This run uses the ASAP7 PDK with modified .lib files. The gates' delay, capacitance and power values were changed, so the results differ from those of the original ASAP7. The other PDK files (.lef, .gds, wire RC) are unchanged.

--- src/rtl/v_pkg.sv ---
// Shared types for the v_* list-query path: lookup field widths and the
// response record carried through the query-issue response FIFO.
package v_pkg;

   typedef logic [7:0]  id_t;
   typedef logic [3:0]  level_t;
   typedef logic [15:0] key_t;
   typedef logic [15:0] volume_t;
   typedef logic [7:0]  listsize_t;

   typedef struct packed {
      key_t      key;
      volume_t   volume;
      logic      error;
      listsize_t listsize;
   } query_rsp_t;

   localparam int QUERY_RESP_DEPTH_DEFAULT = 4;

endpackage

--- src/rtl/v_query_issue_if.sv ---
// Client request/response handshake plus the list-query pipe bus of v_query_issue.
// slave = the issue block itself, master = client and query pipe side.
interface v_query_issue_if
   import v_pkg::*;
#(
   parameter int TAG_W = 4
);
   logic             i_req_vld;
   id_t              i_req_prod_id;
   level_t           i_req_level;
   logic [TAG_W-1:0] i_req_tag;
   logic             o_req_rdy;

   logic             o_lut_vld;
   id_t              o_lut_prod_id;
   level_t           o_lut_level;
   key_t             i_lut_key;
   volume_t          i_lut_size;
   logic             i_lut_error;
   listsize_t        i_lut_listsize;

   logic             o_rsp_vld;
   logic             i_rsp_rdy;
   logic [TAG_W-1:0] o_rsp_tag;
   key_t             o_rsp_key;
   volume_t          o_rsp_size;
   logic             o_rsp_error;
   listsize_t        o_rsp_listsize;

   logic [15:0]      o_err_cnt;

   modport slave (
      input  i_req_vld, i_req_prod_id, i_req_level, i_req_tag,
      output o_req_rdy,
      output o_lut_vld, o_lut_prod_id, o_lut_level,
      input  i_lut_key, i_lut_size, i_lut_error, i_lut_listsize,
      output o_rsp_vld, o_rsp_tag, o_rsp_key, o_rsp_size, o_rsp_error, o_rsp_listsize,
      input  i_rsp_rdy,
      output o_err_cnt
   );

   modport master (
      output i_req_vld, i_req_prod_id, i_req_level, i_req_tag,
      input  o_req_rdy,
      input  o_lut_vld, o_lut_prod_id, o_lut_level,
      output i_lut_key, i_lut_size, i_lut_error, i_lut_listsize,
      input  o_rsp_vld, o_rsp_tag, o_rsp_key, o_rsp_size, o_rsp_error, o_rsp_listsize,
      output i_rsp_rdy,
      input  o_err_cnt
   );
endinterface

--- src/rtl/v_query_rsp_fifo.sv ---
// In-order response FIFO; pointers carry an extra wrap bit so full and empty
// are told apart without a separate occupancy register.
module v_query_rsp_fifo #(
   parameter int  DEPTH = 4,
   parameter int  WIDTH = 8,
   localparam int IDX_W = (DEPTH > 1) ? $clog2(DEPTH) : 1,
   localparam int CNT_W = $clog2(DEPTH + 1)
) (
   input  logic             clk,
   input  logic             rst,
   input  logic             push,
   input  logic [WIDTH-1:0] push_data,
   input  logic             pop,
   output logic [WIDTH-1:0] head_data,
   output logic [CNT_W-1:0] count,
   output logic             full,
   output logic             empty
);

   logic [IDX_W:0]   wr_ptr;
   logic [IDX_W:0]   rd_ptr;
   logic [IDX_W-1:0] wr_idx;
   logic [IDX_W-1:0] rd_idx;
   logic [WIDTH-1:0] mem [DEPTH];

   // Index wraps at DEPTH-1 (not a power of two in general) and flips the wrap bit.
   function automatic logic [IDX_W:0] ptr_next(input logic [IDX_W:0] p);
      if (p[IDX_W-1:0] == IDX_W'(DEPTH - 1))
         return {~p[IDX_W], {IDX_W{1'b0}}};
      return p + (IDX_W + 1)'(1);
   endfunction

   assign wr_idx    = wr_ptr[IDX_W-1:0];
   assign rd_idx    = rd_ptr[IDX_W-1:0];
   assign head_data = mem[rd_idx];
   assign empty     = (wr_ptr == rd_ptr);
   assign full      = (count == CNT_W'(DEPTH));

   always_comb begin
      count = CNT_W'(wr_idx) - CNT_W'(rd_idx);
      if (wr_ptr[IDX_W] != rd_ptr[IDX_W])
         count = count + CNT_W'(DEPTH);
   end

   always_ff @(posedge clk or negedge rst) begin
      if (!rst) begin
         for (int i = 0; i < DEPTH; i++)
            mem[i] <= '0;
         wr_ptr <= '0;
      end else if (push) begin
         mem[wr_idx] <= push_data;
         wr_ptr      <= ptr_next(wr_ptr);
      end
   end

   always_ff @(posedge clk or negedge rst) begin
      if (!rst)
         rd_ptr <= '0;
      else if (pop)
         rd_ptr <= ptr_next(rd_ptr);
   end

endmodule

--- src/rtl/v_query_issue.sv ---
// Query-issue front end: issues client lookups to v_pipe_query and buffers results
// under a credit scheme. Optional error counter enabled by V_QUERY_ERRCNT_EN.
module v_query_issue
   import v_pkg::*;
#(
   parameter int RESP_DEPTH = QUERY_RESP_DEPTH_DEFAULT,
   parameter int TAG_W      = 4
) (
   input logic            clk,
   input logic            rst,
   v_query_issue_if.slave bus
);

   localparam int RSP_W = TAG_W + $bits(query_rsp_t);
   localparam int CNT_W = $clog2(RESP_DEPTH + 1);
   localparam int OCC_W = CNT_W + 2;

   logic             a_vld;
   id_t              a_prod_id;
   level_t           a_level;
   logic [TAG_W-1:0] a_tag;
   logic             b_vld;
   logic [TAG_W-1:0] b_tag;

   logic             req_rdy;
   logic             accept;
   logic             push;
   logic             pop;
   logic             rsp_vld;
   logic [OCC_W-1:0] occ;

   logic [CNT_W-1:0] fifo_count;
   logic             fifo_full;
   logic             fifo_empty;
   query_rsp_t       lut_rsp;
   query_rsp_t       head_rsp;
   logic [RSP_W-1:0] push_data;
   logic [RSP_W-1:0] head_data;

   // Every lookup in stage A/B already owns a FIFO slot, so the pipe never needs to stall.
   assign occ     = OCC_W'(fifo_count) + OCC_W'(a_vld) + OCC_W'(b_vld);
   assign req_rdy = (occ < OCC_W'(RESP_DEPTH));
   assign accept  = bus.i_req_vld & req_rdy;
   assign rsp_vld = ~fifo_empty;
   assign pop     = rsp_vld & bus.i_rsp_rdy;
   assign push    = b_vld;

   always_ff @(posedge clk or negedge rst) begin
      if (!rst) begin
         a_vld     <= 1'b0;
         a_prod_id <= '0;
         a_level   <= '0;
         a_tag     <= '0;
      end else begin
         a_vld <= accept;
         if (accept) begin
            a_prod_id <= bus.i_req_prod_id;
            a_level   <= bus.i_req_level;
            a_tag     <= bus.i_req_tag;
         end
      end
   end

   // The pipe answers one cycle after o_lut_vld; b_tag lines the tag up with that answer.
   always_ff @(posedge clk or negedge rst) begin
      if (!rst) begin
         b_vld <= 1'b0;
         b_tag <= '0;
      end else begin
         b_vld <= a_vld;
         b_tag <= a_tag;
      end
   end

   assign lut_rsp = '{key:      bus.i_lut_key,
                      volume:   bus.i_lut_size,
                      error:    bus.i_lut_error,
                      listsize: bus.i_lut_listsize};
   assign push_data = {b_tag, lut_rsp};

   v_query_rsp_fifo #(
      .DEPTH (RESP_DEPTH),
      .WIDTH (RSP_W)
   ) u_rsp_fifo (
      .clk       (clk),
      .rst       (rst),
      .push      (push),
      .push_data (push_data),
      .pop       (pop),
      .head_data (head_data),
      .count     (fifo_count),
      .full      (fifo_full),
      .empty     (fifo_empty)
   );

   assign head_rsp           = head_data[$bits(query_rsp_t)-1:0];
   assign bus.o_req_rdy      = req_rdy;
   assign bus.o_lut_vld      = a_vld;
   assign bus.o_lut_prod_id  = a_prod_id;
   assign bus.o_lut_level    = a_level;
   assign bus.o_rsp_vld      = rsp_vld;
   assign bus.o_rsp_tag      = head_data[RSP_W-1 -: TAG_W];
   assign bus.o_rsp_key      = head_rsp.key;
   assign bus.o_rsp_size     = head_rsp.volume;
   assign bus.o_rsp_error    = head_rsp.error;
   assign bus.o_rsp_listsize = head_rsp.listsize;

`ifdef V_QUERY_ERRCNT_EN
   logic [15:0] err_cnt;

   always_ff @(posedge clk or negedge rst) begin
      if (!rst)
         err_cnt <= '0;
      else if (push && bus.i_lut_error && (err_cnt != 16'hFFFF))
         err_cnt <= err_cnt + 16'd1;
   end

   assign bus.o_err_cnt = err_cnt;
`else
   assign bus.o_err_cnt = 16'd0;
`endif

   a_no_overflow: assert property (@(posedge clk) disable iff (!rst) !(push && fifo_full));

endmodule

--- src/flat_wrapper.sv ---
// flat-port wrapper written by rule: the top's interface ports become plain ports
module v_query_issue_flat import v_pkg::*;
#(
   parameter int RESP_DEPTH = QUERY_RESP_DEPTH_DEFAULT,
   parameter int TAG_W      = 4
)
  (clk, rst, bus_i_req_vld, bus_i_req_prod_id, bus_i_req_level, bus_i_req_tag, bus_o_req_rdy, bus_o_lut_vld, bus_o_lut_prod_id, bus_o_lut_level, bus_i_lut_key, bus_i_lut_size, bus_i_lut_error, bus_i_lut_listsize, bus_o_rsp_vld, bus_o_rsp_tag, bus_o_rsp_key, bus_o_rsp_size, bus_o_rsp_error, bus_o_rsp_listsize, bus_i_rsp_rdy, bus_o_err_cnt);
  v_query_issue_if #(.TAG_W(TAG_W)) bus_i ();
  input logic clk;
  input logic rst;
  input wire logic [$bits(bus_i.i_req_vld)-1:0] bus_i_req_vld;
  input wire logic [$bits(bus_i.i_req_prod_id)-1:0] bus_i_req_prod_id;
  input wire logic [$bits(bus_i.i_req_level)-1:0] bus_i_req_level;
  input wire logic [$bits(bus_i.i_req_tag)-1:0] bus_i_req_tag;
  output wire logic [$bits(bus_i.o_req_rdy)-1:0] bus_o_req_rdy;
  output wire logic [$bits(bus_i.o_lut_vld)-1:0] bus_o_lut_vld;
  output wire logic [$bits(bus_i.o_lut_prod_id)-1:0] bus_o_lut_prod_id;
  output wire logic [$bits(bus_i.o_lut_level)-1:0] bus_o_lut_level;
  input wire logic [$bits(bus_i.i_lut_key)-1:0] bus_i_lut_key;
  input wire logic [$bits(bus_i.i_lut_size)-1:0] bus_i_lut_size;
  input wire logic [$bits(bus_i.i_lut_error)-1:0] bus_i_lut_error;
  input wire logic [$bits(bus_i.i_lut_listsize)-1:0] bus_i_lut_listsize;
  output wire logic [$bits(bus_i.o_rsp_vld)-1:0] bus_o_rsp_vld;
  output wire logic [$bits(bus_i.o_rsp_tag)-1:0] bus_o_rsp_tag;
  output wire logic [$bits(bus_i.o_rsp_key)-1:0] bus_o_rsp_key;
  output wire logic [$bits(bus_i.o_rsp_size)-1:0] bus_o_rsp_size;
  output wire logic [$bits(bus_i.o_rsp_error)-1:0] bus_o_rsp_error;
  output wire logic [$bits(bus_i.o_rsp_listsize)-1:0] bus_o_rsp_listsize;
  input wire logic [$bits(bus_i.i_rsp_rdy)-1:0] bus_i_rsp_rdy;
  output wire logic [$bits(bus_i.o_err_cnt)-1:0] bus_o_err_cnt;
  assign bus_i.i_req_vld = bus_i_req_vld;
  assign bus_i.i_req_prod_id = bus_i_req_prod_id;
  assign bus_i.i_req_level = bus_i_req_level;
  assign bus_i.i_req_tag = bus_i_req_tag;
  assign bus_o_req_rdy = bus_i.o_req_rdy;
  assign bus_o_lut_vld = bus_i.o_lut_vld;
  assign bus_o_lut_prod_id = bus_i.o_lut_prod_id;
  assign bus_o_lut_level = bus_i.o_lut_level;
  assign bus_i.i_lut_key = bus_i_lut_key;
  assign bus_i.i_lut_size = bus_i_lut_size;
  assign bus_i.i_lut_error = bus_i_lut_error;
  assign bus_i.i_lut_listsize = bus_i_lut_listsize;
  assign bus_o_rsp_vld = bus_i.o_rsp_vld;
  assign bus_o_rsp_tag = bus_i.o_rsp_tag;
  assign bus_o_rsp_key = bus_i.o_rsp_key;
  assign bus_o_rsp_size = bus_i.o_rsp_size;
  assign bus_o_rsp_error = bus_i.o_rsp_error;
  assign bus_o_rsp_listsize = bus_i.o_rsp_listsize;
  assign bus_i.i_rsp_rdy = bus_i_rsp_rdy;
  assign bus_o_err_cnt = bus_i.o_err_cnt;
  v_query_issue #(.RESP_DEPTH(RESP_DEPTH), .TAG_W(TAG_W)) u_core (.clk(clk), .rst(rst), .bus(bus_i));
endmodule
--- config.mk ---
export PLATFORM = asap7
export DESIGN_NAME = v_query_issue_flat
export DESIGN_NICKNAME = d
export VERILOG_FILES = /design/src/rtl/v_pkg.sv /design/src/rtl/v_query_issue_if.sv /design/src/rtl/v_query_rsp_fifo.sv /design/src/rtl/v_query_issue.sv /design/src/flat_wrapper.sv
export SDC_FILE = /design/constraint.sdc
export NUM_CORES = 1
export LEC_CHECK = 0
export BUFFER_PORTS_ARGS = -buffer_cell BUFx3_ASAP7_75t_R
export CORE_ASPECT_RATIO = 0.6
export CORE_MARGIN = 0.5
export CORE_UTILIZATION = 48
export CORNER = TC
export CTS_BUF_LIST = BUFx4_ASAP7_75t_R
export CTS_CLUSTER_DIAMETER = 5
export DETAILED_ROUTE_END_ITERATION = 10
export PLACE_DENSITY = 0.69
export SLEW_MARGIN = 20
export SYNTH_ARGS = -nofsm -noshare
export SYNTH_HDL_FRONTEND = slang
export SYNTH_HIERARCHICAL = 1
export SYNTH_MINIMUM_KEEP_SIZE = 0
export SYNTH_SLANG_ARGS = --single-unit
export TC_NLDM_LIB_FILES = /design/modified/asap7sc7p5t_AO_RVT_TT_nldm_211120.lib /design/modified/asap7sc7p5t_INVBUF_RVT_TT_nldm_220122.lib /design/modified/asap7sc7p5t_OA_RVT_TT_nldm_211120.lib /design/modified/asap7sc7p5t_SIMPLE_RVT_TT_nldm_211120.lib /design/modified/asap7sc7p5t_SEQ_RVT_TT_nldm_220123.lib
--- constraint.sdc ---
# times in ps, capacitances in fF
create_clock -name clk -period 360 [get_ports clk]
set_clock_uncertainty 20 [all_clocks]
set_input_delay 18 -clock clk [delete_from_list [all_inputs] [get_ports clk]]
set_output_delay 18 -clock clk [all_outputs]
set_load 1 [all_outputs]
--- asap7_excerpts/config.mk ---
# From asap7/config.mk (excerpt)
# A value set with ?= is a default, which the design's own settings replace.
export DONT_USE_CELLS          = *x1p*_ASAP7* *xp*_ASAP7*
export DONT_USE_CELLS          += SDF* ICG*
export MIN_ROUTING_LAYER       ?= M2
export MIN_CLK_ROUTING_LAYER   ?= M4
export MAX_ROUTING_LAYER       ?= M7
--- asap7_excerpts/tech.lef ---
# From asap7/lef/asap7_tech_1x_201209.lef (excerpt)
LAYER M1
  TYPE ROUTING ;
  DIRECTION VERTICAL ;
  PITCH 0.036 ;
  WIDTH 0.018 ;
END M1
LAYER M2
  TYPE ROUTING ;
  DIRECTION HORIZONTAL ;
  WIDTH 0.018 ;
  PITCH 0.045 0.036 ;
END M2
LAYER M3
  TYPE ROUTING ;
  DIRECTION VERTICAL ;
  PITCH 0.036 ;
  WIDTH 0.018 ;
END M3
LAYER M4
  TYPE ROUTING ;
  DIRECTION HORIZONTAL ;
  PITCH 0.048 ;
  WIDTH 0.024 ;
END M4
LAYER M5
  TYPE ROUTING ;
  DIRECTION VERTICAL ;
  PITCH 0.048 ;
  WIDTH 0.024 ;
END M5
LAYER M6
  TYPE ROUTING ;
  DIRECTION HORIZONTAL ;
  PITCH 0.064 ;
  WIDTH 0.032 ;
END M6
LAYER M7
  TYPE ROUTING ;
  DIRECTION VERTICAL ;
  PITCH 0.064 ;
  WIDTH 0.032 ;
  TYPE ROUTING ;
  DIRECTION VERTICAL ;
END M7
# From asap7/lef/asap7sc7p5t_28_R_1x_220121a.lef (excerpt)
SITE asap7sc7p5t
  CLASS CORE ;
  SIZE 0.054 BY 0.270 ;
END asap7sc7p5t
--- asap7_excerpts/setRC.tcl ---
# From asap7/setRC.tcl (excerpt)
# Resistance in kohm and capacitance in fF, per um of wire. Final timing uses extracted values instead.
set_layer_rc -layer M2 -resistance 4.62311E-02 -capacitance 1.84542E-01
set_layer_rc -layer M3 -resistance 3.63251E-02 -capacitance 1.53955E-01
set_layer_rc -layer M4 -resistance 2.03083E-02 -capacitance 1.89434E-01
set_layer_rc -layer M5 -resistance 1.93005E-02 -capacitance 1.71593E-01
set_layer_rc -layer M6 -resistance 1.18619E-02 -capacitance 1.76146E-01
set_layer_rc -layer M7 -resistance 1.25311E-02 -capacitance 1.47030E-01
set_wire_rc -signal -resistance 3.23151E-02 -capacitance 1.73323E-01
set_wire_rc -clock -resistance 5.13971E-02 -capacitance 1.44549E-01
--- asap7_excerpts/modified/cells.lib ---
/* Modified .lib (not the original ASAP7 values) */
/* An excerpt, not the whole library; the values are the modified ones that the flow read. It holds,
   for a selection of cell families, the type with the most instances after synthesis (run 1). Some
   cells of the worst setup path after synthesis (run 1) are included. Delay tables are given for
   some arcs of that path, cut to the rows and columns near its slews and loads. Of an arc's
   conditions, only those that set its delay on the path are kept. The other tables are samples, cut
   to their first index points. Units and nominal conditions, the same in each file, are given once.
   Everything else is left out. */
/* /design/modified/asap7sc7p5t_AO_RVT_TT_nldm_211120.lib (modified) */
library (asap7sc7p5t_AO_RVT_TT_nldm_211120) {
  delay_model : table_lookup;
  capacitive_load_unit (1,ff);
  leakage_power_unit : "1pW";
  time_unit : "1ps";
  voltage_unit : "1V";
  input_threshold_pct_fall : 50;
  input_threshold_pct_rise : 50;
  nom_voltage : 0.7;
  output_threshold_pct_fall : 50;
  output_threshold_pct_rise : 50;
  slew_lower_threshold_pct_fall : 10;
  slew_lower_threshold_pct_rise : 10;
  slew_upper_threshold_pct_fall : 90;
  slew_upper_threshold_pct_rise : 90;
  lu_table_template (delay_template_7x7_x1) {
    variable_1 : input_net_transition;
    variable_2 : total_output_net_capacitance;
  }
  cell (AO21x1_ASAP7_75t_R) {
    area : 0.08748;
    leakage_power () {
      value : 196.559;
    }
    pin (Y) {
      direction : output;
      function : "(A1 * A2) + (B)";
      max_capacitance : 46.08;
      timing () {
        related_pin : "A1";
        timing_sense : positive_unate;
        timing_type : combinational;
        cell_rise (delay_template_7x7_x1) {
          index_1 ("5, 10, 20");
          index_2 ("0.72, 1.44");
          values ( \
            "13.1262, 15.7026", \
            "13.9984, 16.5735", \
            "15.6005, 18.1784" \
          );
        }
      }
    }
    pin (A1) {
      direction : input;
      capacitance : 0.400338;
    }
    pin (A2) {
      direction : input;
      capacitance : 0.410414;
    }
    pin (B) {
      direction : input;
      capacitance : 0.410931;
    }
  }
}
/* /design/modified/asap7sc7p5t_INVBUF_RVT_TT_nldm_220122.lib (modified) */
library (asap7sc7p5t_INVBUF_RVT_TT_nldm_211120) {
  lu_table_template (delay_template_7x7_x1) {
    variable_1 : input_net_transition;
    variable_2 : total_output_net_capacitance;
  }
  power_lut_template (power_template_7x7_x1) {
    variable_1 : input_transition_time;
    variable_2 : total_output_net_capacitance;
  }
  cell (BUFx2_ASAP7_75t_R) {
    area : 0.0729;
    leakage_power () {
      value : 141.883;
    }
    pin (Y) {
      direction : output;
      function : "A";
      max_capacitance : 92.16;
      timing () {
        related_pin : "A";
        timing_sense : positive_unate;
        timing_type : combinational;
        cell_fall (delay_template_7x7_x1) {
          index_1 ("5, 10");
          index_2 ("1.44, 2.88, 5.76, 11.52");
          values ( \
            "10.3426, 12.0499, 14.9971, 20.4169", \
            "11.2864, 13.0058, 15.9533, 21.3734" \
          );
        }
      }
      internal_power () {
        related_pin : "A";
        rise_power (power_template_7x7_x1) {
          index_1 ("5, 10");
          index_2 ("1.44, 2.88, 5.76");
          values ( \
            "0.161627, 0.169357, 0.176336", \
            "0.158238, 0.165325, 0.173229" \
          );
        }
      }
    }
    pin (A) {
      direction : input;
      capacitance : 0.577021;
    }
  }
  cell (INVx1_ASAP7_75t_R) {
    area : 0.04374;
    leakage_power () {
      value : 83.3888;
    }
    pin (Y) {
      direction : output;
      function : "!A";
      max_capacitance : 46.08;
      timing () {
        related_pin : "A";
        timing_sense : negative_unate;
        timing_type : combinational;
        cell_rise (delay_template_7x7_x1) {
          index_1 ("5, 10");
          index_2 ("0.72, 1.44");
          values ( \
            "5.04222, 7.18411", \
            "6.35053, 8.47961" \
          );
        }
      }
    }
    pin (A) {
      direction : input;
      capacitance : 0.440149;
    }
  }
}
/* /design/modified/asap7sc7p5t_OA_RVT_TT_nldm_211120.lib (modified) */
library (asap7sc7p5t_OA_RVT_TT_nldm_211120) {
  lu_table_template (delay_template_7x7_x1) {
    variable_1 : input_net_transition;
    variable_2 : total_output_net_capacitance;
  }
  power_lut_template (power_template_7x7_x1) {
    variable_1 : input_transition_time;
    variable_2 : total_output_net_capacitance;
  }
  cell (OA21x2_ASAP7_75t_R) {
    area : 0.10206;
    leakage_power () {
      value : 200.939;
    }
    pin (Y) {
      direction : output;
      function : "(A1 * B) + (A2 * B)";
      max_capacitance : 92.16;
      timing () {
        related_pin : "A1";
        timing_sense : positive_unate;
        timing_type : combinational;
        cell_rise (delay_template_7x7_x1) {
          index_1 ("5, 10");
          index_2 ("1.44, 2.88, 5.76");
          values ( \
            "17.2486, 20.2644, 25.4988", \
            "18.4923, 21.5061, 26.734" \
          );
        }
      }
      internal_power () {
        related_pin : "B";
        when : "(!A1 * A2)";
        rise_power (power_template_7x7_x1) {
          index_1 ("5, 10");
          index_2 ("1.44, 2.88, 5.76");
          values ( \
            "0.151036, 0.158335, 0.16574", \
            "0.147816, 0.154895, 0.162489" \
          );
        }
      }
    }
    pin (A1) {
      direction : input;
      capacitance : 0.549137;
    }
    pin (A2) {
      direction : input;
      capacitance : 0.579042;
    }
    pin (B) {
      direction : input;
      capacitance : 0.566927;
    }
  }
}
/* /design/modified/asap7sc7p5t_SIMPLE_RVT_TT_nldm_211120.lib (modified) */
library (asap7sc7p5t_SIMPLE_RVT_TT_nldm_211120) {
  lu_table_template (delay_template_7x7_x1) {
    variable_1 : input_net_transition;
    variable_2 : total_output_net_capacitance;
  }
  cell (AND2x2_ASAP7_75t_R) {
    area : 0.08748;
    pin (Y) {
      direction : output;
      function : "(A * B)";
      max_capacitance : 92.16;
      timing () {
        related_pin : "A";
        timing_sense : positive_unate;
        timing_type : combinational;
        cell_rise (delay_template_7x7_x1) {
          index_1 ("10, 20, 40");
          index_2 ("1.44, 2.88, 5.76");
          values ( \
            "17.718, 20.7842, 26.1481", \
            "19.6994, 22.7604, 28.1106", \
            "22.9573, 26.0694, 31.5" \
          );
        }
      }
    }
    pin (A) {
      direction : input;
      capacitance : 0.357661;
    }
    pin (B) {
      direction : input;
      capacitance : 0.389478;
    }
  }
  cell (AND4x1_ASAP7_75t_R) {
    area : 0.10206;
    leakage_power () {
      value : 87.5214;
    }
    pin (Y) {
      direction : output;
      function : "(A * B * C * D)";
      max_capacitance : 46.08;
    }
    pin (A) {
      direction : input;
      capacitance : 0.440019;
    }
    pin (B) {
      direction : input;
      capacitance : 0.408866;
    }
    pin (C) {
      direction : input;
      capacitance : 0.406485;
    }
    pin (D) {
      direction : input;
      capacitance : 0.420156;
    }
  }
  cell (FAx1_ASAP7_75t_R) {
    area : 0.20412;
    leakage_power () {
      value : 241.895;
    }
    pin (CON) {
      direction : output;
      function : "(!A * !B) + (!A * !CI) + (!B * !CI)";
      max_capacitance : 46.08;
    }
    pin (SN) {
      direction : output;
      function : "(A * B * !CI) + (A * !B * CI) + (!A * B * CI) + (!A * !B * !CI)";
      max_capacitance : 46.08;
      timing () {
        related_pin : "CI";
        timing_sense : non_unate;
        timing_type : combinational;
        cell_fall (delay_template_7x7_x1) {
          index_1 ("5, 10, 20");
          index_2 ("0.72, 1.44");
          values ( \
            "31.6006, 43.4265", \
            "32.6988, 44.5634", \
            "35.1905, 47.0402" \
          );
        }
      }
    }
    pin (A) {
      direction : input;
      capacitance : 1.53465;
    }
    pin (B) {
      direction : input;
      capacitance : 1.67724;
    }
    pin (CI) {
      direction : input;
      capacitance : 1.25535;
    }
  }
  cell (NAND2x1_ASAP7_75t_R) {
    area : 0.08748;
    leakage_power () {
      value : 104.008;
    }
    pin (Y) {
      direction : output;
      function : "(!A) + (!B)";
      max_capacitance : 46.08;
      timing () {
        related_pin : "A";
        timing_sense : negative_unate;
        timing_type : combinational;
        cell_rise (delay_template_7x7_x1) {
          index_1 ("10, 20, 40");
          index_2 ("0.72, 1.44");
          values ( \
            "9.06937, 11.3655", \
            "11.813, 14.0659", \
            "15.9986, 18.9902" \
          );
        }
      }
    }
    pin (A) {
      direction : input;
      capacitance : 0.802048;
    }
    pin (B) {
      direction : input;
      capacitance : 0.802168;
    }
  }
  cell (NOR2x1_ASAP7_75t_R) {
    area : 0.08748;
    leakage_power () {
      value : 136.224;
    }
    pin (Y) {
      direction : output;
      function : "(!A * !B)";
      max_capacitance : 46.08;
      timing () {
        related_pin : "A";
        timing_sense : negative_unate;
        timing_type : combinational;
        cell_rise (delay_template_7x7_x1) {
          index_1 ("5, 10, 20");
          index_2 ("0.72, 1.44, 2.88");
          values ( \
            "4.74803, 6.18335, 9.01095", \
            "5.51725, 6.9639, 9.8062", \
            "6.73855, 8.3483, 11.2058" \
          );
        }
      }
    }
    pin (A) {
      direction : input;
      capacitance : 1.01137;
    }
    pin (B) {
      direction : input;
      capacitance : 1.02735;
    }
  }
  cell (OR3x1_ASAP7_75t_R) {
    area : 0.08748;
    leakage_power () {
      value : 91.8714;
    }
    pin (Y) {
      direction : output;
      function : "(A) + (B) + (C)";
      max_capacitance : 46.08;
      timing () {
        related_pin : "A";
        timing_sense : positive_unate;
        timing_type : combinational;
        cell_rise (delay_template_7x7_x1) {
          index_1 ("5, 10");
          index_2 ("0.72, 1.44");
          values ( \
            "8.51501, 10.4736", \
            "9.58746, 11.5423" \
          );
        }
      }
    }
    pin (A) {
      direction : input;
      capacitance : 0.532358;
    }
    pin (B) {
      direction : input;
      capacitance : 0.497756;
    }
    pin (C) {
      direction : input;
      capacitance : 0.498013;
    }
  }
  cell (TIEHIx1_ASAP7_75t_R) {
    area : 0.04374;
    leakage_power () {
      value : 1.19249;
    }
    pin (H) {
      direction : output;
      function : "1";
    }
  }
  cell (XNOR2x2_ASAP7_75t_R) {
    area : 0.16038;
    leakage_power () {
      value : 302.767;
    }
    pin (Y) {
      direction : output;
      function : "(A * B) + (!A * !B)";
      max_capacitance : 92.16;
      timing () {
        related_pin : "B";
        timing_sense : positive_unate;
        timing_type : combinational;
        when : "A";
        cell_rise (delay_template_7x7_x1) {
          index_1 ("10, 20");
          index_2 ("1.44, 2.88");
          values ( \
            "15.985, 18.5116", \
            "18.2013, 20.7141" \
          );
        }
      }
    }
    pin (A) {
      direction : input;
      capacitance : 0.885116;
    }
    pin (B) {
      direction : input;
      capacitance : 0.855717;
    }
  }
}
/* /design/modified/asap7sc7p5t_SEQ_RVT_TT_nldm_220123.lib (modified) */
library (asap7sc7p5t_SEQ_RVT_TT_nldm_220123) {
  lu_table_template (delay_template_7x7) {
    variable_1 : input_net_transition;
    variable_2 : total_output_net_capacitance;
  }
  power_lut_template (passive_power_template_7x1) {
    variable_1 : input_transition_time;
  }
  cell (DFFASRHQNx1_ASAP7_75t_R) {
    area : 0.37908;
    leakage_power () {
      value : 334.724;
    }
    pin (QN) {
      direction : output;
      function : "IQN";
      max_capacitance : 46.08;
      timing () {
        related_pin : "CLK";
        timing_sense : non_unate;
        timing_type : rising_edge;
        cell_fall (delay_template_7x7) {
          index_1 ("5, 10");
          index_2 ("0.72, 1.44");
          values ( \
            "39.2372, 43.5998", \
            "40.5208, 44.8934" \
          );
        }
      }
    }
    pin (CLK) {
      direction : input;
      capacitance : 0.402722;
      internal_power () {
        when : "(!D * !RESETN * !SETN * !QN)";
        rise_power (passive_power_template_7x1) {
          index_1 ("5, 10, 20");
          values ( \
            "0.309736, 0.306365, 0.300704" \
          );
        }
      }
    }
    pin (D) {
      direction : input;
      capacitance : 0.488661;
    }
    pin (RESETN) {
      direction : input;
      capacitance : 0.643617;
    }
    pin (SETN) {
      direction : input;
      capacitance : 0.939122;
    }
    ff (IQN,IQNN) {
      clear : "!SETN";
      clocked_on : "CLK";
      next_state : "!D";
      preset : "!RESETN";
    }
  }
}
The following results are with the modified .lib, not the original.
# After elaboration in Yosys (flattened, before gate mapping)
# Index checks and enable logic that the tools add are counted.
# totals
register_bits	208
latch_bits	0
ram_bits	0
mem_bits_ro	0
input_bits	61
n_memories	0
# op_classes
addsub	6
multipliers	0
div_mod_pow	0
magnitude_cmp	4
n_eq_ne	4
shift	0
mux	15
n_bitwise	7
n_reduce_logical	1
# op_table
cell	n
$bwmux 180	1
$mux 45	3
$bmux 45 s2	1
$demux 45 s2	1
$mux 3	5
$add 3x1->3 const B	2
$ge 3x3->1 const B	2
$not 2->3	2
$add 5x1->5	1
$lt 5x3->1 const B	1
$add 3x1->4	1
$eq 2x2->1 const B	2
$mux 1	4
$add 3x3->3 const B	1
$eq 3x3->1	1
$lt 3x1->1 const B	1
$not 1->1	3
$sub 2x2->3	1
$and 1x1->1	2
$logic_and 1x1->1	1
$ne 1x1->1	1

# Longest topological paths before layout
# Gate-level depths: netlist (run 1).
# logic_depth
ltp_word	7
depth_mapped	11
ltp_nobuf	8

# Hierarchy
# The synthesis (run 1) kept the hierarchy.
# by_module_without_submodules
mod	instances	cells_each	area_each_um2
v_query_rsp_fifo	1	1165	154.154
v_query_issue	1	118	16.490

# Least setup slack after synthesis (run 1)
# No wires, ideal clock.
# synth_path
path_type	flip-flop to flip-flop
start	register u_core.u_rsp_fifo.wr_ptr[0]
end	register u_core.u_rsp_fifo.rd_ptr[2]
setup_ps	13.7
arrival_ps	220.8
required_time_ps	326.3
setup_slack_ps	105.5
path_stages_with_launch	11
path_cell_list	DFFASRHQNx1 > BUFx6f > BUFx2 > NAND2x1 > FAx1 > AND3x1 > BUFx2 > INVx1 > AND2x2 > AND3x1 > XNOR2x2
# synth_between
elab_chain_len	3
# synth_lines
element	line_no	source
from (decl)	v_query_rsp_fifo.sv:20	logic [IDX_W:0] wr_ptr;
from (signal assigned)	v_query_rsp_fifo.sv:52	wr_ptr <= ptr_next(wr_ptr);
$eq 3x3->1	v_query_rsp_fifo.sv:36	assign empty = (wr_ptr == rd_ptr);
via u_core.fifo_empty	v_query_issue.sv:34	logic fifo_empty;
$not 1->1	v_query_issue.sv:44	assign rsp_vld = ~fifo_empty;
via bus_o_rsp_vld	flat_wrapper.sv:23	output wire logic [$bits(bus_i.o_rsp_vld)-1:0] bus_o_rsp_vld;
$and 1x1->1	v_query_issue.sv:45	assign pop = rsp_vld & bus.i_rsp_rdy;
via u_core.pop	v_query_issue.sv:28	logic pop;
to (signal assigned)	v_query_rsp_fifo.sv:60	rd_ptr <= ptr_next(rd_ptr);
to (decl)	v_query_rsp_fifo.sv:21	logic [IDX_W:0] rd_ptr;
# The timed path passes the listed nets, and every way through them passes these cells.
# A chain may end at the register's enable or synchronous reset.

# Worst setup path after layout (run 1)
# layout_path
start	register u_core.u_rsp_fifo.rd_ptr[1]
end	output port bus_o_rsp_size[14]
# layout_between
elab_chain_len	4
# layout_lines
element	line_no	source
$not 2->3 (not written as such)	v_query_rsp_fifo.sv:35	assign head_data = mem[rd_idx];
$bmux 45 s2	v_query_rsp_fifo.sv:35	
$mux 45 (not written as such) (2 in a row)	v_query_rsp_fifo.sv:35	
to (decl)	flat_wrapper.sv:26	output wire logic [$bits(bus_i.o_rsp_size)-1:0] bus_o_rsp_size;
# Every way passes these cells. The select of a mux whose other input is x is not followed.

# Use of the excerpt's cells after synthesis (run 1)
# synth_cell_usage
lib_cell	n	area_um2
DFFASRHQNx1	208	78.849
BUFx2	187	13.632
INVx1	164	7.173
OA21x2	136	13.880
AO21x1	135	11.810
NAND2x1	92	8.048
NOR2x1	53	4.636
OR3x1	46	4.024
AND4x1	45	4.593
XNOR2x2	7	1.123
AND2x2	2	0.175
TIEHIx1	2	0.087
FAx1	1	0.204
other types (19)	205	22.409
total	1283	170.644

# Cell delays on the worst setup path before layout (run 1)
# No wires, ideal clock.
# synth_path_start
path_type	flip-flop to flip-flop
launch_clock_arrival_ps	0.0
# synth_path_arcs
lib_cell	pins	edges	input_slew_ps	fanout	load_fF	arc_delay_ps
DFFASRHQNx1	CLK to QN	rise to fall	0.0	1	1.30	41.5
BUFx6f	A to Y	fall to fall	19.9	8	7.14	13.6
BUFx2	A to Y	fall to fall	7.2	10	5.94	15.6
NAND2x1	A to Y	fall to rise	13.6	1	1.25	11.7
FAx1	CI to SN	rise to fall	14.0	3	1.31	43.5
AND3x1	A to Y	fall to fall	31.4	1	0.58	17.9
BUFx2	A to Y	fall to fall	6.7	1	0.44	9.5
INVx1	A to Y	fall to rise	3.6	2	1.36	6.6
AND2x2	A to Y	rise to rise	10.2	3	1.96	18.9
AND3x1	C to Y	rise to rise	11.9	2	1.88	25.8
XNOR2x2	B to Y	rise to rise	19.2	1	0.49	16.4
# synth_path_end
arrival_ps	220.8
required_time_ps	326.3
setup_slack_ps	105.5

The following results are with the modified .lib, not the original.
==> impl_metrics.json, run 1 <==
{
  "status": "complete, but fails checks",
  "violations": "negative hold slack",
  "timing.hold.ws_ps": -1.813,
  "core_um2": 347.0,
  "fin_ws_ps": 22.83,
  "die_y_um": 15.60,
  "netlist_instances": 1280,
  "crit_path_top_delay_cell": "DFFASRHQNx1",
  "start_util": 0.4912,
  "power_leakage_nw": 156.9,
  "cp.depth": 5,
  "cts.sinks": 208,
  "cts_resized": 0,
  "final_antenna_net_count": 0,
  "final_core_util": 0.5755,
  "grt_usage": 0.1107,
  "syn_avg_cell_area_um2": 0.1332,
  "max_slew_margin": 0.1843,
  "dp_slack_ps": 93.79,
  "layout-drive-gt1-share": 0.3910,
  "gp_congestion": 0.5347,
  "rsz0062_at_grt": "no",
  "critPathKind": "reg2out",
  "numPortBuffers": 120,
  "crit_arrival_ps": 299,
  "fin_crit_ps": 337.2,
  "multiInputGateArea_um2": 62.52,
  "grt_max_degree": 182,
  "wl_mm": 3.627,
  "r2r_end": "u_core/u_rsp_fifo/mem[141]",
  "clockRootBuffer": "BUFx4",
  "maxCapViolations": 0,
  "cts_setup_buffers": 0,
  "crit_buf_inv": 2,
  "clk_pin_slew_worst_paths_ps": 10,
  "drt_pass1_iterations": 4,
  "hpwl_mm": 1.911,
  "dieArea_um2": 395.0,
  "fmax_mhz": 2966,
  "row_count": 53,
  "critical-path-max-stage-delay_ps": 52,
  "grt_pass1_vias": 11790,
  "cts_hold_buf": 296,
  "antennaDiodeCount": 0,
  "crit_fanout": 181,
  "routed_via_density": 6.944,
  "clk_path_buf_depth": 3,
  "grt_first_pass_wirelength_mm": 5.771,
  "die_x_um": 25.33,
  "critPathLaunchType": "register",
  "tightest_slew_ps": 261.0,
  "drt_iter0_markers": 368,
  "syn_area_um2": 170.4,
  "cts_tree": "done",
  "slew_viol_final": 0,
  "ff_latch_area_um2": 78.85,
  "setup_viol": 0,
  "rr_worst_depth": 5,
  "hold_path.class": "in2async",
  "end_kind": "output pin",
  "drc_errors": 0,
  "clk_latency_ps": 53,
  "hold_viol_final": 2,
  "worstPathCellList": "BUFx10, NAND2x1, OA21x2, AO21x1, BUFx3",
  "htree_levels": 1,
  "fillers": 1866,
  "numCtsBuffers": 31,
  "ir_worst_vdd_mv": 6.560,
  "wl_per_cell_um": 1.982,
  "fin_cells": 1830,
  "grt_overflow_total": 0,
  "cp.required_ps": 322,
  "rrSetupSlack_ps": 51,
  "synth_warnings": 34,
  "power_mw": 4.080,
  "fin_tns_setup_ps": 0,
  "crit_end": "bus_o_rsp_size[14]",
  "cp-startpoint": "u_core/u_rsp_fifo/rd_ptr[1]",
  "r2r-start": "u_core/u_rsp_fifo/wr_ptr[1]",
  "power_density_mw_per_mm2": 20430,
  "area_growth_syn_to_layout_pct": 17.16,
  "place_inst": 1483,
  "post-route-period-util": 0.9366,
  "critPathTopFamily": "flip-flops",
  "ios": 137,
  "nNetsFinal": 1768,
  "vias": 12710
}
[placed cells by master (no fill, tap or decap)]
master         n
BUFx2        296
DFFASRHQNx1  208
TIEHIx1      208
INVx1        173
OA21x2       136
AO21x1       135
BUFx3        130
NAND2x1       92
NOR2x1        53
OR3x1         46
OA211x2       45
AND4x1        45
OR4x1         45
BUFx4         31
TIELOx1       16
AND3x1        15
INVx2          7
AO22x1         7
XNOR2x2        7
INVx3          5
AOI22x1        5
AO22x2         4
BUFx6f         4
AND2x2         2
NAND2x2        2
INVx4          1
MAJx2          1
AO21x2         1
INVx5          1
AOI21x1        1
FAx1           1
BUFx10         1
[layout make-up]
| class | count | area share |
|---|---|---|
| sequential | 208 | 0.3949 |
| inverter | 167 | 0.03731 |
| tie | 224 | 0.04907 |
| multi-input combinational | 643 | 0.3131 |
| timing repair buffer | 431 | 0.1690 |
| tap | 106 | 0.01548 |
| clock inverter | 20 | 0.005403 |
| clock buffer | 31 | 0.01584 |
[worst reg2reg max path, delay by kind of cell (launching register included)]
| family | cells | stage delay [ps] |
|---|---|---|
| AO/OA/AOI/OAI | 1 | 64 |
| buffers and inverters | 3 | 85 |
| flip-flops | 1 | 47 |
| AND/OR/NAND/NOR | 1 | 81 |
[per-layer routing]
| layer | global-route usage | routed length [um] |
|---|---|---|
| M2 | 0.2814 | 1461 |
| M3 | 0.2192 | 1699 |
| M4 | 0.02390 | 358 |
| M5 | 0.01901 | 107 |
| M6 | 0 | 0 |
| M7 | 0 | 0 |
[per-stage QoR]
step,area (um^2),hold slack (ps)
after global routing,199.7,0.7076
after detailed placement,173.9,9.539
final,199.7,-1.813
after floorplan,180.1,-17.87
after global placement,173.9,8.842
after CTS,199.7,0.5310
[how the worst min path moves through the flow]
stage	cells past startpoint	endpoint	slack [ps]	start
floorplan	0	u_core/a_tag[0]	-18	rst
global placement	1	u_core/bus.o_lut_prod_id[6]	9	rst
detailed placement	3	u_core/a_tag[1]	10	bus_i_req_tag[1]
CTS	7	u_core/bus.o_lut_level[3]	0.5	bus_i_req_level[3]
global route	7	u_core/bus.o_lut_prod_id[3]	0.7	bus_i_req_prod_id[3]
finish	7	u_core/u_rsp_fifo/mem[165]	-2	rst
[sequential cells by signal (all words and copies together), names as in the netlist]
register and count:
u_core/u_rsp_fifo/mem 180, u_core/bus.o_lut_prod_id 8, u_core/a_tag 4, u_core/b_tag 4, u_core/bus.o_lut_level 4, u_core/u_rsp_fifo/rd_ptr 3
u_core/u_rsp_fifo/wr_ptr 3, u_core/b_vld 1, u_core/bus.o_lut_vld 1
[power breakdown]
part	total, mW	internal [mW]	switching [mW]
logic	2.19	1.18	1.00
registers	1.50	1.36	0.145
clock network	0.387	0.160	0.227
total	4.08	2.70	1.38
Power figures use the tool's default switching activity.
==> run 2, diff against run 1 <==
--- a/config.mk
+++ b/config.mk
@@ -5,6 +5,7 @@
 export SDC_FILE = /design/constraint.sdc
 export NUM_CORES = 1
 export LEC_CHECK = 0
+export ABC_AREA = 1
 export BUFFER_PORTS_ARGS = -buffer_cell BUFx3_ASAP7_75t_R
 export CORE_ASPECT_RATIO = 0.6
 export CORE_MARGIN = 0.5
@@ -13,7 +14,8 @@
 export CTS_BUF_LIST = BUFx4_ASAP7_75t_R
 export CTS_CLUSTER_DIAMETER = 5
 export DETAILED_ROUTE_END_ITERATION = 10
-export PLACE_DENSITY = 0.69
+export PLACE_DENSITY = 0.68
+export SKIP_CTS_REPAIR_TIMING = 1
 export SLEW_MARGIN = 20
 export SYNTH_ARGS = -nofsm -noshare
 export SYNTH_HDL_FRONTEND = slang
The following results are with the modified .lib, not the original.
==> run 2 against run 1 <==
Compared with the run above: the run now ends clean; synthesized area up 21%; critical endpoint is now bus_o_rsp_key[1]; critical path type unchanged; clock power up 11%; setup slack better by 40 ps.
==> impl_metrics.json, run 2 <==
{
  "power_density_mw_per_mm2": 20820,
  "crit_path_top_delay_cell": "DFFASRHQNx1",
  "fin_tns_setup_ps": 0,
  "grt_overflow_total": 0,
  "multiInputGateArea_um2": 106.2,
  "syn_area_um2": 206.4,
  "core_um2": 424.9,
  "worstPathCellList": "BUFx3, INVx2, BUFx6f, NOR3x1, NOR2x1, INVx1, BUFx3",
  "timing.hold.ws_ps": 0.4908,
  "final_common_cell": "NOR2x1",
  "crit_buf_inv": 5,
  "crit_arrival_ps": 259,
  "rr_worst_depth": 6,
  "die_x_um": 27.77,
  "drc_errors": 0,
  "r2r_end": "u_core/u_rsp_fifo/mem[142]",
  "dp_slack_ps": 118.4,
  "largest_reg_flops": 180,
  "maxCapViolations": 0,
  "synth_warnings": 34,
  "fin_crit_ps": 297.3,
  "post-route-period-util": 0.8259,
  "slew_viol_final": 0,
  "p_clk_frac": 0.080,
  "htree_levels": 2,
  "grt_max_degree": 94,
  "die_y_um": 17.06,
  "critPathLaunchType": "register",
  "gp_congestion": 0.5399,
  "critPathTopFamily": "buffers and inverters",
  "grt_first_pass_wirelength_mm": 6.398,
  "swShare": 0.4373,
  "ff_latch_area_um2": 78.85,
  "syn_avg_cell_area_um2": 0.1323,
  "netlist_instances": 1560,
  "area_growth_syn_to_layout_pct": 24.93,
  "ir_worst_vdd_mv": 10.35,
  "fin_ws_ps": 62.67,
  "dieArea_um2": 473.7,
  "crit_path_frequent_cell": "BUFx3",
  "clk_pin_slew_worst_paths_ps": 11,
  "critPathKind": "reg2out",
  "nNetsFinal": 2307,
  "rrSetupSlack_ps": 86,
  "p_int_mw": 3.020,
  "row_count": 59,
  "start_util": 0.4856,
  "tightest_slew_ps": 270.4,
  "status": "finished, final reports clean",
  "grt_pass1_vias": 12130,
  "clockRootBuffer": "BUFx4",
  "numCtsBuffers": 35,
  "end_kind": "output pin",
  "setup_viol": 0,
  "hpwl_mm": 2.375,
  "seq_power_share": 0.296,
  "ios": 137,
  "cts.sinks": 208,
  "power_frac_comb": 0.623,
  "rsz0062_at_grt": "no",
  "wl_per_cell_um": 1.863,
  "routed_via_density": 6.211,
  "drt_iter0_markers": 232,
  "critical-path-max-stage-delay_ps": 52,
  "cts_tree": "done",
  "hold_path.class": "in2async",
  "final_cell_mix": "NOR2x1, BUFx2, INVx1",
  "crit_fanout": 48,
  "fillers": 2344,
  "clk_path_buf_depth": 3,
  "netSwitchingPower_mw": 2.347,
  "grt_usage": 0.1067,
  "numPortBuffers": 120,
  "hold_viol_final": 0,
  "vias": 14970,
  "largest_register": "u_core/u_rsp_fifo/mem",
  "cp.required_ps": 322,
  "fmax_mhz": 3363,
  "final_antenna_net_count": 0,
  "max_slew_margin": 0.1551,
  "power_leakage_nw": 203.5,
  "antennaDiodeCount": 0,
  "layout-drive-gt1-share": 0.2775,
  "power_mw": 5.368,
  "wl_mm": 4.491,
  "r2r-start": "u_core/u_rsp_fifo/wr_ptr[1]",
  "drt_pass1_iterations": 3,
  "clk_latency_ps": 50
}
run 2: cell count changes in the layout (fill, tap and decap cells not counted), sizes merged, moves of 46 or more:
cell | before | now
NOR2 | 53 | 671
NOR3 | 0 | 242
AO21 | 136 | 0
OA21 | 136 | 0
BUF | 462 | 576
INV | 187 | 277
NAND2 | 94 | 7
OR3 | 46 | 0
run 2: worst max path at each step:
stage | end | cells after the start | slack (ps) | from
4_1_cts | bus_o_req_rdy | 7 | 63 | u_core/u_rsp_fifo/rd_ptr[0]
3_5_place_dp | bus_o_req_rdy | 7 | 118 | u_core/u_rsp_fifo/rd_ptr[0]
6_report | bus_o_rsp_key[1] | 7 | 63 | u_core/u_rsp_fifo/rd_ptr[1]
3_3_place_gp | bus_o_req_rdy | 7 | 118 | u_core/u_rsp_fifo/rd_ptr[0]
2_1_floorplan | u_core/u_rsp_fifo/rd_ptr[1] | 11 | 111 | u_core/u_rsp_fifo/wr_ptr[0]
5_1_grt | bus_o_rsp_key[3] | 7 | 52 | u_core/u_rsp_fifo/rd_ptr[1]
run 2: final cells by class:
type	instances	share of cell area
clock inverter	19	0.004468
tie	224	0.03800
timing repair buffer	540	0.1636
inverter	258	0.04519
multi-input combinational	978	0.4119
tap	148	0.01674
clock buffer	36	0.01425
sequential	208	0.3058
run 2: routing by layer:
metal	vias to the layer above	track usage	wire [um]
M2	8195	0.2845	1822
M7	-	0	0
M5	0	0.01741	86
M1	5756	-	-
M4	128	0.02738	476
M3	895	0.1970	2106
M6	0	0	0
run 2: metrics by stage:
stage | area [um^2] | std cells | utilization
after floorplan | 216.0 | 1781 | -
after global placement | 224.2 | 1961 | 0.5276
after detailed placement | 224.2 | 1961 | 0.5276
after CTS | 229.0 | 2016 | 0.5389
after global routing | 257.8 | 2411 | 0.6067
final | 257.8 | 2411 | 0.6067
run 2: power by group through the flow:
stage | sequential [mW] | clock (mW) | combinational (mW)
4_1_cts | 1.59 | 0.434 | 3.12
5_1_grt | 1.61 | 0.460 | 3.51
6_report | 1.59 | 0.431 | 3.35
3_5_place_dp | 1.60 | 0 | 3.10
2_1_floorplan | 1.58 | 0 | 2.69
3_3_place_gp | 1.60 | 0 | 3.09
run 2: worst min-delay path, stage by stage:
cell and delay, ps:
BUFx2 7, BUFx2 8, BUFx2 8, BUFx3 8, BUFx2 14, BUFx3 25
==> run 3, diff against run 2 <==
--- a/config.mk
+++ b/config.mk
@@ -14,7 +14,7 @@
 export CTS_BUF_LIST = BUFx4_ASAP7_75t_R
 export CTS_CLUSTER_DIAMETER = 5
 export DETAILED_ROUTE_END_ITERATION = 10
-export PLACE_DENSITY = 0.68
+export PLACE_DENSITY = 0.71
 export SKIP_CTS_REPAIR_TIMING = 1
 export SLEW_MARGIN = 20
 export SYNTH_ARGS = -nofsm -noshare
==> constraint.sdc (replaced) <==
# times in ps, capacitances in fF
create_clock -name clk -period 270 [get_ports clk]
set_clock_uncertainty 20 [all_clocks]
set_input_delay 13.5 -clock clk [delete_from_list [all_inputs] [get_ports clk]]
set_output_delay 13.5 -clock clk [all_outputs]
set_load 1 [all_outputs]
The following results are with the modified .lib, not the original.
==> run 3 against run 2 <==
Compared with the run above: the flow now finishes with violations (negative hold slack, negative setup slack); clock power grew 25%; non-clock buffer count increased by 38; register-to-register slack lost 71 ps; first-iteration DRC count shrank 24%.
==> impl_metrics.json, run 3 (synthesis results as in run 2) <==
{
  "status": "complete, but fails checks",
  "violations": "negative hold slack, negative setup slack",
  "hold_path.startpoint": "bus_i_req_prod_id[3]",
  "cts_tree": "done",
  "largest_register": "u_core/u_rsp_fifo/mem",
  "ios": 137,
  "antennaDiodeCount": 0,
  "gp_congestion": 0.5363,
  "numCtsBuffers": 31,
  "tightest_slew_ps": 171.3,
  "post-route-period-util": 1.019,
  "drt_pass1_iterations": 3,
  "fillers": 2373,
  "r2r-start": "u_core/u_rsp_fifo/wr_ptr[0]",
  "r2r_end": "u_core/u_rsp_fifo/mem[174]",
  "clockRootBuffer": "BUFx4",
  "netSwitchingPower_mw": 3.176,
  "setup_viol": 13,
  "core_um2": 424.9,
  "die_y_um": 17.06,
  "seq_power_share": 0.289,
  "numPortBuffers": 120,
  "hold_end": "u_core/bus.o_lut_prod_id[3]",
  "final_antenna_net_count": 0,
  "crit_buf_inv": 4,
  "crit_path_top_delay_cell": "DFFASRHQNx1",
  "p_int_mw": 4.163,
  "swShare": 0.4328,
  "clk_pin_slew_worst_paths_ps": 11,
  "wl_per_cell_um": 1.856,
  "hpwl_mm": 2.497,
  "worstPathCellList": "BUFx3, BUFx12f, NOR2x1, NOR2x1, NOR2x1, NOR2x1, INVx1, BUFx3",
  "p_clk_frac": 0.073,
  "power_density_mw_per_mm2": 28030,
  "critPathLaunchType": "register",
  "grt_overflow_total": 0,
  "max_slew_margin": 0.4647,
  "grt_first_pass_wirelength_mm": 6.469,
  "row_count": 59,
  "htree_levels": 1,
  "routed_via_density": 6.162,
  "rsz0062_at_grt": "yes",
  "die_x_um": 27.77,
  "hold_viol_final": 16,
  "vias": 15100,
  "critical-path-max-stage-delay_ps": 51,
  "final_core_util": 0.6162,
  "power_frac_comb": 0.638,
  "final_cell_mix": "NOR2x1, BUFx2, INVx1",
  "maxCapViolations": 0,
  "clk_latency_ps": 53,
  "crit_path_frequent_cell": "NOR2x1",
  "clk_path_buf_depth": 3,
  "highest-signal-layer": "M5",
  "area_growth_syn_to_layout_pct": 26.90,
  "fin_ws_ps": -5.142,
  "grt_pass1_vias": 12310,
  "crit_fanout": 92,
  "power_leakage_nw": 209.6,
  "dieArea_um2": 473.7,
  "m2Wirelength_mm": 1.773,
  "cts.sinks": 208,
  "route.m3.wl_mm": 2.209,
  "critPathTopFamily": "flip-flops",
  "cp.required_ps": 237,
  "timing.hold.ws_ps": -16.37,
  "grt_max_degree": 93,
  "fmax_mhz": 3634,
  "drc_errors": 0,
  "hold_path.class": "in2reg",
  "rrSetupSlack_ps": 14,
  "wl_mm": 4.547,
  "ir_worst_vdd_mv": 11.91,
  "crit_arrival_ps": 242,
  "hold_path_depth": 7,
  "rr_worst_depth": 7,
  "nNetsFinal": 2341,
  "fin_crit_ps": 275.1,
  "largest_reg_flops": 180,
  "layout-drive-gt1-share": 0.2893,
  "slew_viol_final": 0,
  "end_kind": "output pin",
  "power_mw": 7.340,
  "ff_latch_area_um2": 78.85,
  "critPathKind": "reg2out",
  "multiInputGateArea_um2": 106.3,
  "wl_m4_um": 463,
  "grt_usage": 0.1074,
  "start_util": 0.4856,
  "final_common_cell": "NOR2x1",
  "drt_iter0_markers": 177
}
## run 3: changes by cell type in the layout (fill, tap and decap cells not counted), sizes merged
cell and delta:
INV +6, BUF +33
## run 3: cell type report
| cell class | count | area share |
|---|---|---|
| inverters | 258 | 0.04449 |
| well taps | 148 | 0.01648 |
| clock inverters | 25 | 0.005234 |
| clock buffers | 31 | 0.01208 |
| tie cells | 224 | 0.03742 |
| flip-flops and latches | 208 | 0.3011 |
| multi-input cells | 978 | 0.4060 |
| repair buffers | 578 | 0.1772 |
## run 3: how the worst max path moves through the flow
stage                                     start                           to  slack (ps)  cells past startpoint
floorplan           u_core/u_rsp_fifo/wr_ptr[0]  u_core/u_rsp_fifo/rd_ptr[1]          21                     11
global placement    u_core/u_rsp_fifo/rd_ptr[0]                bus_o_req_rdy          44                      9
detailed placement  u_core/u_rsp_fifo/wr_ptr[0]   u_core/u_rsp_fifo/mem[175]          41                      5
CTS                 u_core/u_rsp_fifo/rd_ptr[0]                bus_o_req_rdy         -14                      9
global route        u_core/u_rsp_fifo/rd_ptr[0]                bus_o_req_rdy          -8                      9
finish              u_core/u_rsp_fifo/rd_ptr[0]            bus_o_rsp_size[7]          -5                      8
## run 3: power groups by stage
stage	Sequential, mW	Combinational (mW)	Clock (mW)
global route	2.14	4.91	0.573
detailed placement	2.14	4.18	0
global placement	2.13	4.16	0
floorplan	2.11	3.59	0
CTS	2.12	4.21	0.539
finish	2.12	4.68	0.538
## run 3: per-stage QoR
step	cells	instance area, um^2	setup WS [ps]	TNS, ps
global placement	1971	225.8	44.37	0
floorplan	1781	216.0	21.31	0
CTS	2027	230.3	-13.82	-19.51
detailed placement	1971	225.8	41.49	0
finish	2450	261.9	-5.142	-45.30
global route	2450	261.9	-8.425	-56.59
## run 3: per-layer routing
layer,up-vias,track usage
M7,-,0
M6,0,0
M5,0,0.01602
M4,134,0.02207
M3,889,0.2133
M2,8246,0.2747
M1,5828,-
## run 3: tightest hold or removal path: cells and delay by family
family | cells | cell delay [ps]
buf+inv | 5 | 44
simple gates | 2 | 9
